**src/rtl/uart_rx_ctrl.sv**
```systemverilog
// UART receive controller: synchronizes Rx, qualifies the start bit, samples 8N1 frames at mid-bit
// and presents bytes on a valid/ready handshake. Define UART_RX_PARITY_EN to add an even-parity bit.
module uart_rx_ctrl #(
    parameter int unsigned CLK_DIV = 325,
    parameter int unsigned OVS     = 16
) (
    input  logic       clk,
    input  logic       rst_n,
    input  logic       Rx,
    output logic [7:0] data,
    output logic       valid,
    input  logic       ready,
    output logic       frame_err,
    output logic       overrun,
    output logic       busy
`ifdef UART_RX_PARITY_EN
    ,
    output logic       parity_err
`endif
);

    localparam int unsigned DIV_W = (CLK_DIV > 1) ? $clog2(CLK_DIV) : 1;
    localparam int unsigned BT_W  = $clog2(OVS);
    localparam logic [DIV_W-1:0] DIV_MAX = DIV_W'(CLK_DIV - 1);
    localparam logic [BT_W-1:0]  BT_HALF = BT_W'(OVS / 2 - 1);
    localparam logic [BT_W-1:0]  BT_MAX  = BT_W'(OVS - 1);

    typedef enum logic [2:0] {
        IDLE   = 3'd0,
        START  = 3'd1,
        DATA   = 3'd2,
        PARITY = 3'd3,
        STOP   = 3'd4,
        BREAK  = 3'd5
    } state_t;

    state_t           state_q, state_d;
    logic             rx_meta_q, rx_sync_q, rx_prev_q;
    logic [DIV_W-1:0] div_q, div_d;
    logic [BT_W-1:0]  bt_q, bt_d;
    logic [2:0]       idx_q, idx_d;
    logic [7:0]       sh_q, sh_d;
    logic [7:0]       data_q, data_d;
    logic             valid_q, valid_d;
    logic             overrun_q, overrun_d;
    logic             frame_err_q, frame_err_d;
    logic             busy_q, busy_d;
    logic             tick_c, fall_c, hs_c, load_c;
`ifdef UART_RX_PARITY_EN
    logic             par_bad_q, par_bad_d;
    logic             parity_err_q, parity_err_d;
`endif

    assign tick_c = (div_q == DIV_MAX);
    assign fall_c = rx_prev_q & ~rx_sync_q;
    assign hs_c   = valid_q & ready;

    // Two-flop synchronizer plus edge register; idle line level is high
    always_ff @(posedge clk or negedge rst_n) begin
        if (!rst_n) begin
            rx_meta_q <= 1'b1;
            rx_sync_q <= 1'b1;
            rx_prev_q <= 1'b1;
        end else begin
            rx_meta_q <= Rx;
            rx_sync_q <= rx_meta_q;
            rx_prev_q <= rx_sync_q;
        end
    end

    // Oversample divider, re-phased to the start edge when leaving IDLE
    always_comb begin
        div_d = div_q + DIV_W'(1);
        if (tick_c || (state_q == IDLE && state_d != IDLE)) begin
            div_d = '0;
        end
    end

    always_comb begin
        state_d     = state_q;
        bt_d        = bt_q;
        idx_d       = idx_q;
        sh_d        = sh_q;
        data_d      = data_q;
        valid_d     = valid_q;
        overrun_d   = overrun_q;
        frame_err_d = 1'b0;
        load_c      = 1'b0;
`ifdef UART_RX_PARITY_EN
        par_bad_d    = par_bad_q;
        parity_err_d = 1'b0;
`endif
        if (tick_c) begin
            bt_d = (bt_q == BT_MAX) ? '0 : bt_q + BT_W'(1);
        end

        case (state_q)
            IDLE: begin
                bt_d = '0;
                if (fall_c) begin
                    state_d = START;
                end
            end
            START: begin
                if (tick_c && bt_q == BT_HALF) begin
                    if (!rx_sync_q) begin
                        state_d = DATA;
                        idx_d   = 3'd0;
                        bt_d    = '0;
                    end else begin
                        state_d = IDLE;
                    end
                end
            end
            DATA: begin
                if (tick_c && bt_q == BT_MAX) begin
                    sh_d[idx_q] = rx_sync_q;
                    idx_d       = idx_q + 3'd1;
                    if (idx_q == 3'd7) begin
`ifdef UART_RX_PARITY_EN
                        state_d = PARITY;
`else
                        state_d = STOP;
`endif
                    end
                end
            end
`ifdef UART_RX_PARITY_EN
            PARITY: begin
                if (tick_c && bt_q == BT_MAX) begin
                    par_bad_d    = ^{sh_q, rx_sync_q};
                    parity_err_d = par_bad_d;
                    state_d      = STOP;
                end
            end
`endif
            STOP: begin
                if (tick_c && bt_q == BT_MAX) begin
                    if (rx_sync_q) begin
`ifdef UART_RX_PARITY_EN
                        load_c = ~par_bad_q;
`else
                        load_c = 1'b1;
`endif
                        state_d = IDLE;
                    end else begin
                        frame_err_d = 1'b1;
                        state_d     = BREAK;
                    end
                end
            end
            BREAK: begin
                if (rx_sync_q) begin
                    state_d = IDLE;
                end
            end
            default: state_d = IDLE;
        endcase

        // Handshake clears first so a same-cycle load or overrun set wins
        if (hs_c) begin
            valid_d   = 1'b0;
            overrun_d = 1'b0;
        end
        if (load_c) begin
            if (!valid_q || hs_c) begin
                data_d  = sh_d;
                valid_d = 1'b1;
            end else begin
                overrun_d = 1'b1;
            end
        end
        busy_d = (state_d != IDLE);
    end

    always_ff @(posedge clk or negedge rst_n) begin
        if (!rst_n) begin
            state_q     <= IDLE;
            div_q       <= '0;
            bt_q        <= '0;
            idx_q       <= 3'd0;
            sh_q        <= 8'h00;
            data_q      <= 8'h00;
            valid_q     <= 1'b0;
            overrun_q   <= 1'b0;
            frame_err_q <= 1'b0;
            busy_q      <= 1'b0;
        end else begin
            state_q     <= state_d;
            div_q       <= div_d;
            bt_q        <= bt_d;
            idx_q       <= idx_d;
            sh_q        <= sh_d;
            data_q      <= data_d;
            valid_q     <= valid_d;
            overrun_q   <= overrun_d;
            frame_err_q <= frame_err_d;
            busy_q      <= busy_d;
        end
    end

`ifdef UART_RX_PARITY_EN
    always_ff @(posedge clk or negedge rst_n) begin
        if (!rst_n) begin
            par_bad_q    <= 1'b0;
            parity_err_q <= 1'b0;
        end else begin
            par_bad_q    <= par_bad_d;
            parity_err_q <= parity_err_d;
        end
    end

    assign parity_err = parity_err_q;
`endif

    assign data      = data_q;
    assign valid     = valid_q;
    assign overrun   = overrun_q;
    assign frame_err = frame_err_q;
    assign busy      = busy_q;

endmodule

```
**config.mk**
```make
export PLATFORM = asap7
export DESIGN_NAME = uart_rx_ctrl
export DESIGN_NICKNAME = d
export VERILOG_FILES = /design/src/rtl/uart_rx_ctrl.sv
export SDC_FILE = /design/constraint.sdc
export NUM_CORES = 1
export LEC_CHECK = 0
export BUFFER_PORTS_ARGS = -buffer_cell BUFx2_ASAP7_75t_R
export CORE_UTILIZATION = 65
export CORNER = BC
export DETAILED_ROUTE_END_ITERATION = 8
export PLACE_DENSITY = 0.95
export SYNTH_ARGS = -nofsm -noshare
export SYNTH_HDL_FRONTEND = slang
export SYNTH_SLANG_ARGS = --single-unit
```
**constraint.sdc**
```tcl
# times in ps, capacitances in fF
create_clock -name clk -period 306 [get_ports clk]
set_input_delay 61.2 -clock clk [delete_from_list [all_inputs] [get_ports clk]]
set_output_delay 61.2 -clock clk [all_outputs]
set_load 1 [all_outputs]
```
* Word-level counts from Yosys, hierarchy flattened
Cells that the tools add are included.
** Storage, ports and cells
- Bits in registers :: 42
- Input bits :: 4
- Output and inout port bits :: 12
- Word-level logic and storage cells :: 80
** Cells by class
- Add/sub/neg operators :: 3
- Magnitude comparators :: 2
- Eq/ne operators :: 11
- Mux-type cells :: 36
- Bitwise operators :: 3
- Reduce and logical (&&, ||, !) cells :: 12
** Operators with widths (number)
- $mux 3 :: 10
- $mux 4 :: 4
- $mux 8 :: 2
- $pmux 3 s5 :: 1
- $mux 1 :: 13
- $add 9x1->9 const B :: 1
- $eq 3x3->1 const B :: 3
- $eq 9x9->1 const B :: 1
- $mux 9 :: 1
- $bwmux 8 :: 1
- $pmux 4 s2 :: 1
- $ne 2x2->1 const B :: 3
- $pmux 3 s2 :: 1
- $add 4x1->4 const B :: 1
- $eq 4x3->1 const B :: 1
- $eq 4x4->1 const B :: 1
- $logic_and 1x1->1 :: 4
- $lt 3x4->1 const B :: 1
- $reduce_and 4->1 :: 1
- $add 3x1->3 const B :: 1
- $demux 1 s3 :: 1
- $eq 3x1->1 const B :: 1
- $eq 3x2->1 const B :: 1
- $ge 3x1->1 const B :: 1
- 9 further kinds :: 11

* Depth between registers and ports, before layout
Gate-level depths: netlist of the first run.
- Depth in word-level cells :: 8
- Gate-level depth with buffers :: 7
- Gate-level depth less buffers :: 5

* Least setup slack after synthesis of the first run
OpenSTA, ideal clock, no wires.
- Path type :: reg-to-reg
- Start point :: register div_q[0]
- End point :: register bt_q[2]
- Setup time :: 14.6 ps
- Arrival time :: 203.4 ps
- Required time :: 291.4 ps
- Path slack :: 88.0 ps
- Cell stages (with the launch flop) :: 7
- Buffers on the path :: 1
- Period minus slack after synthesis :: 218.0 ps
- Cells stage by stage :: DFFASRHQNx1 -> INVx1 -> OR5x2 -> BUFx2 -> OR4x1 -> XOR2x2 -> AND2x2
** Between the ends
- Cells in the longest elaborated chain, start to end :: 5
- Elaborated cells between the ends (all ways) :: 6
- Those cells by class :: eq/ne (1); mux (4); reduce/logical (1)
** Ends and longest elaborated chain
- start, declared :: RTL line 39 : logic [DIV_W-1:0] div_q, div_d;
- start signal, assigned :: RTL line 190 : div_q <= div_d;
- $eq 9x9->1 * :: RTL line 54 : assign tick_c = (div_q == DIV_MAX);
- $mux 4 :: RTL line 93 : if (tick_c) begin
- $mux 4 :: RTL line 106 : if (!rx_sync_q) begin
- $mux 4 :: RTL line 105 : if (tick_c && bt_q == BT_HALF) begin
- $pmux 4 s2 * :: RTL line 97 : case (state_q)
- via bt_d[2] :: RTL line 40 : logic [BT_W-1:0] bt_q, bt_d;
- end signal, assigned :: RTL line 191 : bt_q <= bt_d;
- end, declared :: RTL line 40
The timed path passes the listed nets; every way through them passes the cells marked *.
A chain may end at the register's enable or synchronous reset.

* Worst setup path in the final report of the first run
- Start point :: register bt_q[0]
- End point :: register sh_q[7]
** Between the ends
- Cells in the longest elaborated chain, start to end :: 4
** Ends and longest elaborated chain
- $eq 4x4->1 :: RTL line 116 : if (tick_c && bt_q == BT_MAX) begin
- $logic_and 1x1->1 :: RTL line 116
- $mux 8 :: RTL line 116
- $mux 8 :: RTL line 97
- via sh_d[7] :: RTL line 42 : logic [7:0] sh_q, sh_d;
- end signal, assigned :: RTL line 182 : sh_q <= 8'h00;
- end signal, assigned :: RTL line 193 : sh_q <= sh_d;
- end, declared :: RTL line 42
The timed path passes the listed nets, and every way through them passes these cells.

==> results of run 1 <==
[power groups by stage]
stage / Clock [mW] / Sequential (mW) / Combinational [mW]
2_1_floorplan: 0 / 0.194 / 0.0675
3_3_place_gp: 0 / 0.197 / 0.0780
3_5_place_dp: 0 / 0.198 / 0.0792
4_1_cts: 0.128 / 0.193 / 0.0794
5_1_grt: 0.135 / 0.195 / 0.0840
6_report: 0.128 / 0.194 / 0.0799
[flip-flops by register name, indices dropped and copies added (netlist names), 3 cells and up]
name / cells
div_q: 9
data: 8
sh_q: 8
bt_q: 4
idx_q: 3
state_q: 3
[cells in the final DEF, fill, tap and decap left out]
master,synthesis,routed
OR5x2_ASAP7_75t_R,1,1
OR4x1_ASAP7_75t_R,9,9
OA21x2_ASAP7_75t_R,13,13
AND2x2_ASAP7_75t_R,14,14
OR2x2_ASAP7_75t_R,6,6
INVx1_ASAP7_75t_R,29,29
BUFx12_ASAP7_75t_R,0,1
AOI21x1_ASAP7_75t_R,5,5
AO21x1_ASAP7_75t_R,7,7
OR3x1_ASAP7_75t_R,18,18
INVx6_ASAP7_75t_R,1,1
DFFASRHQNx1_ASAP7_75t_R,42,42
AND4x1_ASAP7_75t_R,2,2
OR4x2_ASAP7_75t_R,1,1
NOR3x1_ASAP7_75t_R,1,1
XOR2x2_ASAP7_75t_R,1,1
BUFx2_ASAP7_75t_R,6,21
NOR2x1_ASAP7_75t_R,7,7
OAI21x1_ASAP7_75t_R,8,8
AO32x1_ASAP7_75t_R,2,2
TIEHIx1_ASAP7_75t_R,1,42
AND5x1_ASAP7_75t_R,6,6
BUFx8_ASAP7_75t_R,0,1
AND3x1_ASAP7_75t_R,12,12
AO33x2_ASAP7_75t_R,1,1
XNOR2x2_ASAP7_75t_R,2,2
OR5x1_ASAP7_75t_R,5,5
NAND2x1_ASAP7_75t_R,17,17
[final timing paths]
path | slack, ps | cells after the start | end
min in group asynchronous | 41 | 1 | sh_q[4]$_DFF_PN0_
max in group asynchronous | 210 | 1 | rx_prev_q$_DFF_PN1_
min | 16 | 1 | rx_meta_q$_DFF_PN1_
max | 71 | 5 | sh_q[7]$_DFF_PN0_
min reg2reg | 31 | 1 | rx_sync_q$_DFF_PN1_
max reg2reg | 71 | 5 | sh_q[7]$_DFF_PN0_
[final cells by class]
type / count / area, µm²
repair buffers: 15 / 1.094
multi-input cells: 138 / 13.60
fillers: 220 / 10.51
tie cells: 42 / 1.837
clock buffers: 8 / 0.8456
flip-flops and latches: 42 / 15.92
well taps: 50 / 1.458
inverters: 30 / 1.385
[routing by layer]
layer / global-route usage (%) / vias up / routed length, µm
M1: - / 819 / -
M2: 19.61 / 1198 / 167
M3: 15.81 / 195 / 255
M4: 3.200 / 12 / 78
M5: 2.473 / 0 / 11
M6: 0 / 0 / 0
M7: 0 / - / 0
[worst max-delay path, stage by stage, from the launching register on]
cell	delay, ps
DFFASRHQNx1_ASAP7_75t_R	62
OR4x1_ASAP7_75t_R	37
OR4x2_ASAP7_75t_R	40
OR5x1_ASAP7_75t_R	47
OA21x2_ASAP7_75t_R	26
AOI21x1_ASAP7_75t_R	10
[cells by family after synthesis]
group,count (synthesis)
compound gates,36
buf+inv,39
other cells,1
xor+xnor,3
flops,42
simple gates,99
==> Flow_metrics.wiki, run 1 <==
{| class="wikitable"
! Metric !! Value
|-
| Outcome || complete, no violations
|-
| Source-to-sink clock delay at the later pin of the worst-skew pair || 41 ps
|-
| Final non-filler cell area || 36.14 µm²
|-
| Share of synthesized cell area in full adder, half adder and majority cells || 0%
|-
| Largest family of logic cells by synthesized area || simple AND/OR/NAND/NOR gates
|-
| Synthesis warning total || 1
|-
| Pin slew with the least headroom to its limit || 132.2 ps
|-
| Count of state elements after synthesis || 42
|-
| Period utilisation layout || 76.80%
|-
| Area share of the largest cell type after synthesis || 50.21%
|-
| Most numerous cell in the Yosys netlist || DFFASRHQNx1_ASAP7_75t_R
|-
| Worst clock skew on the final layout || 3.724 ps
|-
| Vias post-DR || 2224
|-
| Area of the die || 80.71 µm²
|-
| Post-CTS setup repair buffer count || 0
|-
| Internal power summed over all cells || 0.2712 mW
|-
| Resized Gates After CTS || 0
|-
| First DRT Iteration DRCs || 63
|-
| Number of remaining DRC errors || 0
|-
| Total CTS buffers || 5
|-
| Prevailing post-synth register cell || DFFASRHQNx1_ASAP7_75t_R
|-
| Ranking of synthesized cells by instance count || DFFASRHQNx1_ASAP7_75t_R, INVx1_ASAP7_75t_R, OR3x1_ASAP7_75t_R, NAND2x1_ASAP7_75t_R, AND2x2_ASAP7_75t_R
|-
| Avg Synthesized Cell Area || 0.1441 µm²
|-
| Final routed wirelength across all metal layers || 512 µm
|-
| Chip width || 8.984 µm
|-
| Share of layout cells above drive strength 1 || 22.91%
|-
| Simple-gate share of the synthesized area || 29.29%
|-
| Post-Place Setup Slack || 77.45 ps
|-
| Total of max-cap violations || 0
|-
| Cells after synthesis || 220
|-
| 1st-pass router iterations || 3
|-
| Maximum ir drop on the vdd rail || 2673 µV
|-
| Final estimated routing congestion in global placement || 0.5226
|-
| Total core area || 46.66 µm²
|-
| Final worst slack || 71.00 ps
|-
| Hold WC Path Type || in -> reg
|-
| Synth area leader || DFFASRHQNx1_ASAP7_75t_R
|-
| Post-synthesis compound-gate area fraction || 12.09%
|-
| Count of H-tree levels built during CTS || 2
|-
| Max-slew violations || 0
|-
| Worst hold slack || 16.09 ps
|-
| Switching fraction of total power || 32.40%
|-
| Final critical-path required period || 235.0 ps
|-
| Routed length per instance || 1.575 µm
|-
| Post-synthesis xor/xnor area fraction || 1.517%
|-
| Data required time of the worst path || 334 ps
|-
| Floorplan die height || 8.984 µm
|-
| Root buffer selected by CTS || BUFx2_ASAP7_75t_R
|-
| Endpoints failing setup || 0
|-
| Post-DP Area || 35.30 µm²
|-
| TritonCTS clock tree || done
|-
| Via count normalized by instance count || 6.843
|-
| Wire length of the first global-routing pass || 846 µm
|-
| Critical path peak fanout || 6
|-
| Crit path capture type || flop
|-
| Ant. Diodes || 0
|-
| Non-Filler Instances || 325
|-
| Detailed placement HPWL || 378.8 µm
|-
| Maximum number of pins on one net before global-route repair || 43
|-
| Final Total Pwr || 0.4013 mW
|-
| Crit path from || bt_q[0]$_DFF_PN0_
|-
| Combined global-route utilization of all metal layers || 8.359%
|-
| Count of pins on the block boundary || 16
|-
| Maximum clock insertion buffer count || 2
|-
| Logic pwr share || 19.9%
|-
| Post-route core utilization || 77.47%
|-
| Leak pwr || 16.57 nW
|-
| Part of the total power dissipated in the clock network || 31.8%
|-
| Endpoint arrival time on the critical path || 263 ps
|-
| Mapped cell area || 31.71 µm²
|-
| Sw Pwr || 0.1300 mW
|-
| Initial Util || 67.97%
|-
| Register area share after synthesis || 50.21%
|-
| Number of nets in the layout || 278
|-
| Critical register-to-register path startpoint || bt_q[0]$_DFF_PN0_
|-
| Fraction of synthesis flops using an asynchronous set or reset pin || 100.0%
|-
| Final hold viol count || 0
|-
| Count of hold-fix buffers inserted at cts || 0
|-
| Share of total power in sequential cells || 48.3%
|-
| Total clock sinks || 42
|-
| Signed area change from the synthesized netlist to the final layout || 13.98%
|-
| Yosys cell types || 28
|-
| Worst slew margin || 58.69%
|-
| Hold wc startpoint || Rx
|-
| Final setup TNS || 0 ps
|-
| PortBufs || 15
|-
| Worst setup path category || reg -> reg
|-
| Placed cell count || 317
|-
| Cell types occupying the most area after synthesis || DFFASRHQNx1_ASAP7_75t_R, OR3x1_ASAP7_75t_R, NAND2x1_ASAP7_75t_R, OA21x2_ASAP7_75t_R, INVx1_ASAP7_75t_R
|-
| Unrepaired setup endpoints after global routing || false
|-
| Antenna viol nets, final || 0
|-
| Row cnt || 25
|-
| Highest attainable clock frequency || 4.255 GHz
|-
| GRT Residual Overflow || 0
|-
| Clock slew seen by the registers of the worst setup and hold paths || 27 ps
|-
| Power Dens Cells || 11100 nW/µm²
|-
| Critical path startpoint category || flop
|-
| Number of global-route vias before repair || 1874
|}
(Power assumes the default switching activity.)
==> run 2, diff against run 1 <==
--- a/config.mk
+++ b/config.mk
@@ -6,10 +6,10 @@
 export NUM_CORES = 1
 export LEC_CHECK = 0
 export BUFFER_PORTS_ARGS = -buffer_cell BUFx2_ASAP7_75t_R
-export CORE_UTILIZATION = 65
+export CORE_UTILIZATION = 54
 export CORNER = BC
 export DETAILED_ROUTE_END_ITERATION = 8
-export PLACE_DENSITY = 0.95
+export PLACE_DENSITY = 0.87
 export SYNTH_ARGS = -nofsm -noshare
 export SYNTH_HDL_FRONTEND = slang
 export SYNTH_SLANG_ARGS = --single-unit
==> constraint.sdc (replaced) <==
# times in ps, capacitances in fF
create_clock -name clk -period 193 [get_ports clk]
set_input_delay 38.6 -clock clk [delete_from_list [all_inputs] [get_ports clk]]
set_output_delay 38.6 -clock clk [all_outputs]
set_load 1 [all_outputs]
==> run 2 against run 1 <==
Compared with the run above: the flow now finishes with violations (setup timing); setup slack worse by 87 ps; utilization down 8.3 points; global-route usage down 0.35 points; register-to-register slack worse by 87 ps; combinational power rose to 2.5 times the previous value; count of clock-buffer cells in the layout down 1; critical endpoint unchanged; largest cell class unchanged; highest routed layer unchanged.
==> Flow_metrics.wiki, run 2 (synthesized netlist as in run 1, its figures left out) <==
{| class="wikitable"
! Metric !! Value
|-
| Final Total Pwr || 0.7064 mW
|-
| Max-slew violations || 0
|-
| Placed cell count || 350
|-
| Initial Util || 55.09%
|-
| Power Dens Cells || 17730 nW/µm²
|-
| Via count normalized by instance count || 6.333
|-
| Pin slew with the least headroom to its limit || 86.64 ps
|-
| Total of max-cap violations || 0
|-
| Max reg flops || 9
|-
| Final estimated routing congestion in global placement || 0.5342
|-
| Total CTS buffers || 5
|-
| Largest register by flop count || div_q
|-
| Total core area || 57.56 µm²
|-
| Detailed placement HPWL || 408.1 µm
|-
| Crit path from || bt_q[3]$_DFF_PN0_
|-
| Worst setup path category || reg -> reg
|-
| Cells along the critical path || OR4x1 -> OR4x2 -> OR5x1 -> OA21x2 -> AOI21x1
|-
| GRT Residual Overflow || 0
|-
| Routed length per instance || 1.522 µm
|-
| PortBufs || 15
|-
| Antenna viol nets, final || 0
|-
| Worst clock skew on the final layout || 4.640 ps
|-
| Hold WC Path Type || in -> async
|-
| Sequential cell area || 15.92 µm²
|-
| Number of global-route vias before repair || 2062
|-
| Clock slew seen by the registers of the worst setup and hold paths || 30 ps
|-
| Post-route core utilization || 69.20%
|-
| Cell at the slowest stage of the critical path || DFFASRHQNx1_ASAP7_75t_R
|-
| Leak pwr || 21.55 nW
|-
| Post-DP Area || 38.01 µm²
|-
| Wire length of the first global-routing pass || 940 µm
|-
| Chip width || 9.663 µm
|-
| Maximum clock insertion buffer count || 2
|-
| Root buffer selected by CTS || BUFx2_ASAP7_75t_R
|-
| Violations in the final reports || setup timing
|-
| Final hold viol count || 0
|-
| Source-to-sink clock delay at the later pin of the worst-skew pair || 41 ps
|-
| Final routed wirelength across all metal layers || 557 µm
|-
| Endpoint arrival time on the critical path || 236 ps
|-
| Maximum number of pins on one net before global-route repair || 25
|-
| Post-Place Setup Slack || -10.86 ps
|-
| Highest attainable clock frequency || 4.795 GHz
|-
| 1st-pass router iterations || 4
|-
| Count of H-tree levels built during CTS || 2
|-
| Count of pins on the block boundary || 16
|-
| Footprint of the multi-input gates || 13.87 µm²
|-
| Final non-filler cell area || 39.83 µm²
|-
| Crit path capture type || flop
|-
| Signed area change from the synthesized netlist to the final layout || 25.61%
|-
| Floorplan die height || 9.663 µm
|-
| Depth of the worst register-to-register path || 5
|-
| Fill cell total of the finished layout || 295
|-
| Area of the die || 93.37 µm²
|-
| Number of nets in the layout || 313
|-
| Largest stage delay on the critical path || 47 ps
|-
| Unrepaired setup endpoints after global routing || true
|-
| Commonest non-fill, non-tap cells in the layout || DFFASRHQNx1_ASAP7_75t_R, TIEHIx1_ASAP7_75t_R, INVx1_ASAP7_75t_R, BUFx3_ASAP7_75t_R, BUFx2_ASAP7_75t_R
|-
| Final critical-path required period || 208.5 ps
|-
| Ant. Diodes || 0
|-
| Period utilisation layout || 108.0%
|-
| Row cnt || 28
|-
| Critical register-to-register path startpoint || bt_q[3]$_DFF_PN0_
|-
| Outcome || finished with violations
|-
| Worst slew margin || 72.92%
|-
| Non-Filler Instances || 366
|-
| Critical path peak fanout || 6
|-
| Combined global-route utilization of all metal layers || 8.010%
|-
| Endpoints failing setup || 21
|-
| Vias post-DR || 2318
|-
| Total clock sinks || 42
|-
| Number of remaining DRC errors || 0
|-
| Share of layout cells above drive strength 1 || 32.58%
|-
| TritonCTS clock tree || done
|-
| Final setup TNS || -130.2 ps
|-
| Critical path startpoint category || flop
|-
| First DRT Iteration DRCs || 58
|-
| Final worst slack || -15.53 ps
|-
| Data required time of the worst path || 220 ps
|-
| Maximum ir drop on the vdd rail || 5209 µV
|-
| Worst hold slack || 4.680 ps
|}
==> run 2: cell types whose count changed in the layout (fill, tap and decap cells not counted), sizes merged <==
| cell | delta |
|---|---|
| BUF | +33 |
| INV | +1 |
| OR5 | +1 |
==> run 2: final cells by class <==
| type | count | area share, % |
|---|---|---|
| tie cells | 42 | 4.612 |
| inverters | 30 | 3.514 |
| well taps | 56 | 4.100 |
| repair buffers | 49 | 10.72 |
| flip-flops and latches | 42 | 39.97 |
| clock buffers | 7 | 2.086 |
| clock inverters | 1 | 0.1830 |
| multi-input cells | 139 | 34.81 |
==> run 2: worst paths after layout <==
| kind | slack, ps | end |
|---|---|---|
| max in group asynchronous | 136 | sh_q[5]$_DFF_PN0_ |
| max reg2reg | -16 | sh_q[7]$_DFF_PN0_ |
| min | 5 | div_q[6]$_DFF_PN0_ |
| min reg2reg | 32 | rx_sync_q$_DFF_PN1_ |
| min in group clk | 7 | rx_meta_q$_DFF_PN1_ |
| max | -16 | sh_q[7]$_DFF_PN0_ |
==> run 2: repair_timing <==
action                                  in CTS  in global routing
hold endpoints to repair                     1                  1
gates cloned                                 1                  0
hold buffers                                 1                  1
endpoints found under the setup margin      24                 23
gates resized for setup                      3                  3
pin swaps                                    8                 11
setup buffers                                3                  2
==> run 2: power by group <==
part	internal, mW	switching [mW]
clock network	0.108	0.107
registers	0.266	0.0219
logic	0.103	0.0999
==> run 2: layer usage <==
metal  up-vias  global-route usage, %  wire length [µm]
M7           -                      0                 0
M6           0                      0                 0
M5           0                  2.271                12
M4          14                  2.177                48
M3         141                  15.99               281
M2        1270                  18.73               213
M1         893                      -                 -
==> run 2: worst max-delay path, delay by kind of cell, from the launching register on <==
kind            cells  cell delay, ps
flops               1              47
compound gates      2              34
simple gates        3             114
==> run 3, diff against run 2 <==
--- a/config.mk
+++ b/config.mk
@@ -9,7 +9,7 @@
 export CORE_UTILIZATION = 54
 export CORNER = BC
 export DETAILED_ROUTE_END_ITERATION = 8
-export PLACE_DENSITY = 0.87
+export PLACE_DENSITY_LB_ADDON = 0.12
 export SYNTH_ARGS = -nofsm -noshare
 export SYNTH_HDL_FRONTEND = slang
 export SYNTH_SLANG_ARGS = --single-unit
==> run 3 against run 2 <==
Compared with the run above: the flow still finishes with violations (setup timing); non-clock buffer count up 1; final area shrank 0.62%; routed wire length is 3.1% higher; setup slack better by 0.16 ps.
==> Flow_metrics.wiki, run 3 (synthesized netlist as in run 1, its figures left out) <==
{| class="wikitable"
! Metric !! Value
|-
| Maximum clock insertion buffer count || 2
|-
| Endpoint arrival time on the critical path || 235 ps
|-
| Largest register by flop count || div_q
|-
| Maximum number of pins on one net before global-route repair || 19
|-
| Crit path capture type || flop
|-
| Count of pins on the block boundary || 16
|-
| Final routed wirelength across all metal layers || 574 µm
|-
| Gate family responsible for the most delay along the worst path || simple AND/OR/NAND/NOR gates
|-
| Number of nets in the layout || 314
|-
| Cells along the critical path || OR4x1 -> OR4x2 -> OR5x1 -> OA21x2 -> AOI21x1
|-
| Fill cell total of the finished layout || 331
|-
| Routing usage on M2 || 19.15%
|-
| Part of the total power dissipated in the clock network || 24.0%
|-
| Area of the die || 93.37 µm²
|-
| Share of layout cells above drive strength 1 || 33.01%
|-
| Source-to-sink clock delay at the later pin of the worst-skew pair || 39 ps
|-
| Root buffer selected by CTS || BUFx2_ASAP7_75t_R
|-
| Commonest non-fill, non-tap cells in the layout || DFFASRHQNx1_ASAP7_75t_R, TIEHIx1_ASAP7_75t_R, BUFx3_ASAP7_75t_R
|-
| Outcome || finished with violations
|-
| GRT Residual Overflow || 0
|-
| Critical path peak fanout || 5
|-
| Period utilisation layout || 108.0%
|-
| Count of H-tree levels built during CTS || 2
|-
| Clock slew seen by the registers of the worst setup and hold paths || 25 ps
|-
| Total of max-cap violations || 0
|-
| Internal power summed over all cells || 0.4313 mW
|-
| Signed area change from the synthesized netlist to the final layout || 24.83%
|-
| Chip width || 9.663 µm
|-
| Violations in the final reports || setup timing
|-
| Final worst slack || -15.37 ps
|-
| Unrepaired setup endpoints after global routing || true
|-
| Critical register-to-register path startpoint || bt_q[3]$_DFF_PN0_
|-
| M3 usage || 16.72%
|-
| Total core area || 57.56 µm²
|-
| Wire length of the first global-routing pass || 953 µm
|-
| Final hold viol count || 0
|-
| Endpoints failing setup || 21
|-
| Hold WC Path Type || in -> async
|-
| Worst setup path category || reg -> reg
|-
| First DRT Iteration DRCs || 30
|-
| Cell at the slowest stage of the critical path || DFFASRHQNx1_ASAP7_75t_R
|-
| Row cnt || 28
|-
| Data required time of the worst path || 220 ps
|-
| Number of global-route vias before repair || 2109
|-
| Leak pwr || 21.31 nW
|-
| Sw Pwr || 0.2187 mW
|-
| Combined global-route utilization of all metal layers || 8.233%
|-
| Detailed placement HPWL || 416.3 µm
|-
| Share of total power in sequential cells || 43.9%
|-
| Total clock sinks || 42
|-
| Initial Util || 55.09%
|-
| Slack of the worst reg-to-reg path || -15 ps
|-
| Worst slew margin || 81.72%
|-
| Maximum ir drop on the vdd rail || 4999 µV
|-
| FF-to-FF End || sh_q[7]$_DFF_PN0_
|-
| Routed length per instance || 1.573 µm
|-
| Via count normalized by instance count || 6.332
|-
| Footprint of the multi-input gates || 13.94 µm²
|-
| TritonCTS clock tree || done
|-
| 1st-pass router iterations || 3
|-
| Critical path buffer and inverter count || 0
|-
| Max reg flops || 9
|-
| Depth of the worst register-to-register path || 5
|-
| Grt M4 use || 2.540%
|-
| Max-slew violations || 0
|-
| Final critical-path required period || 208.4 ps
|-
| Vias post-DR || 2311
|-
| Total CTS buffers || 5
|-
| Critical path startpoint category || flop
|-
| Highest attainable clock frequency || 4.799 GHz
|-
| Power Dens Cells || 16420 nW/µm²
|-
| Post-Place Setup Slack || -14.86 ps
|-
| Sequential cell area || 15.92 µm²
|-
| Antenna viol nets, final || 0
|-
| Pin slew with the least headroom to its limit || 58.51 ps
|-
| Busiest layer in global routing || M2
|-
| Switching fraction of total power || 33.65%
|-
| Ant. Diodes || 0
|-
| Post-route core utilization || 68.77%
|-
| Worst clock skew on the final layout || 3.797 ps
|-
| Largest stage delay on the critical path || 46 ps
|-
| PortBufs || 15
|-
| Logic pwr share || 32.0%
|-
| Number of remaining DRC errors || 0
|-
| Final estimated routing congestion in global placement || 0.5386
|-
| Floorplan die height || 9.663 µm
|}
run 3: changes by cell type in the layout (fill, tap and decap cells not counted), sizes merged:
cell / previous run / this run
INV: 31 / 30
run 3: power groups by stage:
stage	registers (mW)	clock network (mW)	logic (mW)
floorplan	0.307	0	0.107
detailed placement	0.292	0	0.185
CTS	0.285	0.157	0.202
global route	0.287	0.165	0.216
global placement	0.293	0	0.183
finish	0.286	0.156	0.208
run 3: layout make-up:
cell class | instances | area share (%)
clock buffers | 6 | 1.363
well taps | 56 | 4.125
multi-input cells | 139 | 35.21
flip-flops and latches | 42 | 40.22
repair buffers | 50 | 10.90
tie cells | 42 | 4.641
inverters | 30 | 3.536
run 3: what timing repair did:
item	in CTS	in global routing
gates cloned	1	0
hold buffers	1	0
resized for setup	3	4
endpoints found under the hold margin	1	0
pin swaps	9	12
setup buffers	6	2
endpoints found under the setup margin	25	26
run 3: metrics by stage:
step	hold slack (ps)	power (mW)	std cells	setup TNS (ps)	area, µm²
floorplan	12.81	0.4144	261	-186.9	33.65
global placement	31.09	0.4753	349	-181.8	37.92
detailed placement	31.06	0.4767	349	-193.6	37.92
CTS	3.794	0.6442	363	-144.6	39.26
global route	2.736	0.6689	365	-262.6	39.58
finish	3.854	0.6500	365	-154.9	39.58
run 3: how the worst max path moves through the flow:
stage | cells past startpoint | from | to | slack [ps]
global placement | 5 | bt_q[3]$_DFF_PN0_ | sh_q[7]$_DFF_PN0_ | -15
floorplan | 5 | bt_q[2]$_DFF_PN0_ | sh_q[7]$_DFF_PN0_ | -17
finish | 5 | bt_q[3]$_DFF_PN0_ | sh_q[7]$_DFF_PN0_ | -15
detailed placement | 5 | bt_q[3]$_DFF_PN0_ | sh_q[7]$_DFF_PN0_ | -15
CTS | 5 | bt_q[3]$_DFF_PN0_ | sh_q[7]$_DFF_PN0_ | -15
global route | 5 | bt_q[2]$_DFF_PN0_ | sh_q[7]$_DFF_PN0_ | -20
run 3: routing by layer:
| metal | wire length, µm | vias to the layer above |
|---|---|---|
| M2 | 218 | 1264 |
| M5 | 8 | 0 |
| M1 | - | 893 |
| M4 | 60 | 13 |
| M6 | 0 | 0 |
| M3 | 286 | 141 |
| M7 | 0 | - |
